### config.mk
export PLATFORM = ihp-sg13g2
export DESIGN_NAME = hazard_unit
export DESIGN_NICKNAME = d
export VERILOG_FILES = /design/src/rtl/pipe_pkg.sv /design/src/rtl/fwd_sel.sv /design/src/rtl/hazard_unit.sv
export SDC_FILE = /design/constraint.sdc
export NUM_CORES = 1
export LEC_CHECK = 0
export BUFFER_PORTS_ARGS = -buffer_cell sg13g2_buf_2
export CORE_MARGIN = 20
export CORE_UTILIZATION = 54
export DETAILED_ROUTE_END_ITERATION = 12
export PLACE_DENSITY = 0.87
export SYNTH_ARGS = -nofsm -noshare
export SYNTH_HDL_FRONTEND = slang
export SYNTH_SLANG_ARGS = --single-unit
### constraint.sdc
create_clock -name clk -period 1.8 [get_ports clk]
set_input_delay 0.36 -clock clk [delete_from_list [all_inputs] [get_ports clk]]
set_output_delay 0.36 -clock clk [all_outputs]
set_load 0.05 [all_outputs]
### src/rtl/pipe_pkg.sv
// Shared pipeline-control constants: hazard FSM state encoding, operand
// forward-select codes and the bit positions inside the stall/flush vectors.
package pipe_pkg;

   localparam logic [1:0] ST_RUN      = 2'd0;
   localparam logic [1:0] ST_IMISS    = 2'd1;
   localparam logic [1:0] ST_DMISS    = 2'd2;
   localparam logic [1:0] ST_REDIRECT = 2'd3;

   localparam logic [1:0] FWD_RF = 2'b00;
   localparam logic [1:0] FWD_W  = 2'b01;
   localparam logic [1:0] FWD_M  = 2'b10;

   // stall is {M,E,D,F}, flush is {W,M,E,D}, both LSB-first
   localparam int STALL_F = 0;
   localparam int STALL_D = 1;
   localparam int STALL_E = 2;
   localparam int STALL_M = 3;

   localparam int FLUSH_D = 0;
   localparam int FLUSH_E = 1;
   localparam int FLUSH_M = 2;
   localparam int FLUSH_W = 3;

endpackage

### src/rtl/fwd_sel.sv
// Operand forward select for one E-stage source: M has priority over W,
// and x0 never forwards.
module fwd_sel
   import pipe_pkg::*;
#(
   parameter int REGW = 5
) (
   input  logic [REGW-1:0] rsE,
   input  logic [REGW-1:0] rdM,
   input  logic [REGW-1:0] rdW,
   input  logic            RegWriteM,
   input  logic            RegWriteW,
   output logic [1:0]      sel
);

   always_comb begin
      sel = FWD_RF;
      if (RegWriteM && (rdM != '0) && (rdM == rsE)) begin
         sel = FWD_M;
      end else if (RegWriteW && (rdW != '0) && (rdW == rsE)) begin
         sel = FWD_W;
      end
   end

endmodule

### src/rtl/hazard_unit.sv
// Pipeline hazard controller: miss/redirect FSM producing stall and flush
// enables, combinational operand forwarding and saturating miss counters.
module hazard_unit
   import pipe_pkg::*;
#(
   parameter int REGW = 5,
   parameter int CNTW = 16
) (
   input  logic            clk,
   input  logic            reset,
   input  logic            ihit,
   input  logic            dhit,
   input  logic            MemAccessM,
   input  logic            LoadE,
   input  logic            BranchTakenM,
   input  logic            RegWriteM,
   input  logic            RegWriteW,
   input  logic [REGW-1:0] rs1D,
   input  logic [REGW-1:0] rs2D,
   input  logic [REGW-1:0] rs1E,
   input  logic [REGW-1:0] rs2E,
   input  logic [REGW-1:0] rdE,
   input  logic [REGW-1:0] rdM,
   input  logic [REGW-1:0] rdW,
   output logic [3:0]      stall,
   output logic [3:0]      flush,
   output logic            sendNop,
   output logic [1:0]      forwardAE,
   output logic [1:0]      forwardBE,
   output logic [CNTW-1:0] istall_cnt,
   output logic [CNTW-1:0] dstall_cnt
);

   logic [1:0]      state_q, state_d;
   logic [CNTW-1:0] istall_q, dstall_q;
   logic [3:0]      stallRaw, flushRaw;
   logic            dMiss, loadUse;

   assign dMiss   = MemAccessM & ~dhit;
   assign loadUse = LoadE & (rdE != '0) & ((rdE == rs1D) | (rdE == rs2D));

   always_comb begin
      state_d  = state_q;
      stallRaw = 4'b0000;
      flushRaw = 4'b0000;
      if (dMiss) begin
         stallRaw = 4'b1111;
         flushRaw[FLUSH_W] = 1'b1;
         state_d = ST_DMISS;
      end else if (BranchTakenM) begin
         // a pending I-miss belongs to the wrong path and is dropped
         flushRaw[FLUSH_D] = 1'b1;
         flushRaw[FLUSH_E] = 1'b1;
         flushRaw[FLUSH_M] = 1'b1;
         state_d = ST_REDIRECT;
      end else if (state_q == ST_REDIRECT) begin
         if (!ihit) begin
            flushRaw[FLUSH_D] = 1'b1;
            state_d = ST_IMISS;
         end else begin
            state_d = ST_RUN;
         end
      end else if (!ihit) begin
         stallRaw[STALL_F] = 1'b1;
         flushRaw[FLUSH_D] = 1'b1;
         state_d = ST_IMISS;
      end else begin
         state_d = ST_RUN;
         if (loadUse) begin
            stallRaw[STALL_F] = 1'b1;
            stallRaw[STALL_D] = 1'b1;
            flushRaw[FLUSH_E] = 1'b1;
         end
      end
   end

   always_ff @(posedge clk or negedge reset) begin
      if (!reset) begin
         state_q  <= ST_RUN;
         istall_q <= '0;
         dstall_q <= '0;
      end else begin
         state_q <= state_d;
         if ((state_q == ST_IMISS) && (istall_q != '1)) begin
            istall_q <= istall_q + CNTW'(1);
         end
         if ((state_q == ST_DMISS) && (dstall_q != '1)) begin
            dstall_q <= dstall_q + CNTW'(1);
         end
      end
   end

   // control outputs are gated so an asserted reset silences them without a clock
   assign stall      = reset ? stallRaw : 4'b0000;
   assign flush      = reset ? flushRaw : 4'b0000;
   assign sendNop    = flush[FLUSH_E];
   assign istall_cnt = istall_q;
   assign dstall_cnt = dstall_q;

   fwd_sel #(.REGW(REGW)) u_fwdA (
      .rsE       (rs1E),
      .rdM       (rdM),
      .rdW       (rdW),
      .RegWriteM (RegWriteM),
      .RegWriteW (RegWriteW),
      .sel       (forwardAE)
   );

   fwd_sel #(.REGW(REGW)) u_fwdB (
      .rsE       (rs2E),
      .rdM       (rdM),
      .rdW       (rdW),
      .RegWriteM (RegWriteM),
      .RegWriteW (RegWriteW),
      .sel       (forwardBE)
   );

endmodule

==> results.sh <==
export IMPL_wl_per_cell_um=23.89
export IMPL_hold_violations=0
export IMPL_p_leak_uw=0.1411
export IMPL_antenna_left=0
export IMPL_io_buffer_count=88
export IMPL_r2r_cells=4
export IMPL_period_needed_ns=1.630
export IMPL_worst_slew_pin_slew_ns=0.3314
export IMPL_grt_pass1_wl_mm=12.47
export IMPL_wirelength_mm=8.027
export IMPL_pwr_share_comb_pct=26.3
export IMPL_switchingPower_uw=665.0
export IMPL_synthDistinctLibCells=26
export IMPL_root_buffer="buf_4"
export IMPL_area_growth_pct=27.23
export IMPL_vias=1908
export IMPL_fin_setup_tns_ns=0
export IMPL_fp_row_count=21
export IMPL_cts_sinks=34
export IMPL_gr_total_overflow=0
export IMPL_synth_area_per_cell_sq_um=16.02
export IMPL_layout_drive_gt1_share_pct=30.36
export IMPL_drv_fanout=0
export IMPL_clock_latency_ns=0.22
export IMPL_die_y_um=123.0
export IMPL_period_share_pct=90.54
export IMPL_layout_nets=376
export IMPL_syn_area_sq_um=3718
export IMPL_max_slew_margin_rel_pct=86.78
export IMPL_taps=0
export IMPL_postCtsSetupBuffers=0
export IMPL_gp_congestion=0.6191
export IMPL_globalRouteTotalUtil_pct=7.339
export IMPL_p_int_uw=1576
export IMPL_end_kind="output pin"
export IMPL_crit_arrival_ns=1.27
export IMPL_path_clk_slew_ns=0.04
export IMPL_htreeDepth=3
export IMPL_status="completed"
export IMPL_ctsResizeCount=0
export IMPL_core_area_sq_um=6554
export IMPL_startpoint="rdM[3]"
export IMPL_peakVddDrop_v=0.003352
export IMPL_drv_slew=0
export IMPL_hold_depth=1
export IMPL_grt_setup_unrepaired="false"
export IMPL_drv_cap=0
export IMPL_power_density_nw_per_um2=473.9
export IMPL_min_from="istall_cnt[9]"
export IMPL_rr_endpoint="dstall_cnt[12]"
export IMPL_grt_max_degree=9
export IMPL_cts_buffers=9
export IMPL_cp_data_required_time_ns=1.44
export IMPL_antenna_cells=0
export IMPL_holdBufCountCts=0
export IMPL_p_seq_share_pct=57.1
export IMPL_grt_pass1_vias=2010
export IMPL_syn_nets=276
export IMPL_clk_path_buf_depth=2
export IMPL_switching_share_pct=29.67
export IMPL_holdCritPathClass="reg2reg"
export IMPL_cp_max_fo=3
export IMPL_cts_tree="done"
export IMPL_fmax_mhz=613.6
export IMPL_viasPerCell=5.679
export IMPL_dp_hpwl_mm=6.732
export IMPL_fill_cells=312
export IMPL_r2r_start="state_q[0]"
export IMPL_setup_viol=0
export IMPL_yosys_warnings=1
export IMPL_initial_utilization_pct=56.73
export IMPL_startpoint_type="input port"
export IMPL_route_detailed_drc=0
export IMPL_die_area_sq_um=15120
export IMPL_ys_ff_latch=34
export IMPL_ys_seq_area_share_pct=44.80
export IMPL_clock_power_share_pct=16.6
export IMPL_r2r_slack_ns=0.50
export IMPL_synth_cells=232
export IMPL_whs_ns=0.2964
export IMPL_io_pins=89
export IMPL_first_pass_iters=4
export IMPL_antenna_found_initial=0
export IMPL_crit_type="in2out"
export IMPL_hold_end="istall_cnt[9]"
export IMPL_dieWidth_um=123.0
export IMPL_clock_skew_ns=0.005590
export IMPL_drt_initial_drc_count=92
-- worst max-delay path by stage --
stage | to | cells past startpoint
2_1_floorplan | flush[1] | 5
4_1_cts | forwardBE[0] | 6
3_3_place_gp | forwardAE[0] | 6
3_5_place_dp | forwardBE[0] | 6
5_1_grt | forwardBE[0] | 6
6_report | forwardBE[0] | 6
-- power groups by stage --
stage	Combinational, uW	Sequential (uW)	Clock, uW
2_1_floorplan	178	1490	0
3_3_place_gp	589	1290	0
3_5_place_dp	597	1290	0
4_1_cts	600	1280	379
5_1_grt	637	1290	410
6_report	590	1280	371
-- synth_stat cells --
library cell  count  area share, %
xor2_1           30             12
nor2b_1           5            1.2
mux2_1            4            2.0
nor2_1           18            3.5
nand4_1           5            1.5
nand3b_1          1           0.34
a21oi_1          18            4.4
nand3_1          11            2.7
and2_1            5            1.2
a21o_1            1           0.34
nand2b_1          4           0.98
nor4_1           15            4.4
or2_1             1           0.24
dfrbpq_1         34             45
or4_1             5            2.0
buf_1             5           0.98
inv_1            15            2.2
or3_1             2           0.68
a22oi_1           1           0.29
nor3_1           11            2.7
and3_1            3            1.0
nor4_2            1           0.59
xnor2_1          12            4.7
nand2_1          15            2.9
o21ai_1           8            2.0
and4_1            2           0.78
-- critical path, stage by stage --
cell     delay (ns)
buf_2          0.08
or4_1          0.21
o21ai_1        0.18
nor4_2         0.11
nor4_2         0.15
buf_2          0.18
-- cell usage in the layout (no fill, tap or decap), types with 12 or more instances in the layout --
cell      count
nand2_1      15
dfrbpq_1     34
inv_1        21
nor2_1       18
buf_2        88
a21oi_1      18
xnor2_1      12
xor2_1       30
-- through the flow --
stage	utilization, %	instance area [sq um]	setup WS (ns)	power [uW]	instances
CTS	72.18	4730	0.1836	2261	336
floorplan	-	3763	0.009021	1670	232
global route	72.18	4730	0.1197	2340	336
detailed placement	69.68	4567	0.1825	1891	321
finish	72.18	4730	0.1702	2241	336
global placement	69.68	4567	0.2326	1879	321
-- per-layer routing --
| metal | global-route usage (%) | up-vias | wire length, um |
|---|---|---|---|
| Metal1 | - | 1043 | - |
| Metal2 | 17.49 | 838 | 3951 |
| Metal3 | 12.46 | 27 | 3965 |
| Metal4 | 0 | 0 | 110 |
| Metal5 | 0 | - | 0 |
-- registers in the layout, indices dropped and copies added, names as in the netlist --
signal	cells
dstall_cnt	16
istall_cnt	16
state_q	2
-- cell families (layout without fill, tap and decap cells) --
kind of cell,Yosys count,in the layout,synth area share [%]
simple gates,104,104,26.70
flops,34,34,44.80
xor+xnor,42,42,16.40
buf+inv,20,124,3.172
mux,4,4,1.952
compound gates,28,28,6.978
-- final cells by class --
cell class	count	area (sq um)	area share (%)
clock buffer	9	130.6	2.762
inverter	15	81.65	1.726
timing repair buffer	94	841.9	17.80
sequential	34	1666	35.21
multi-input combinational	178	1978	41.81
clock inverter	6	32.66	0.6904
No activity file was read; power rests on OpenSTA's default activity.
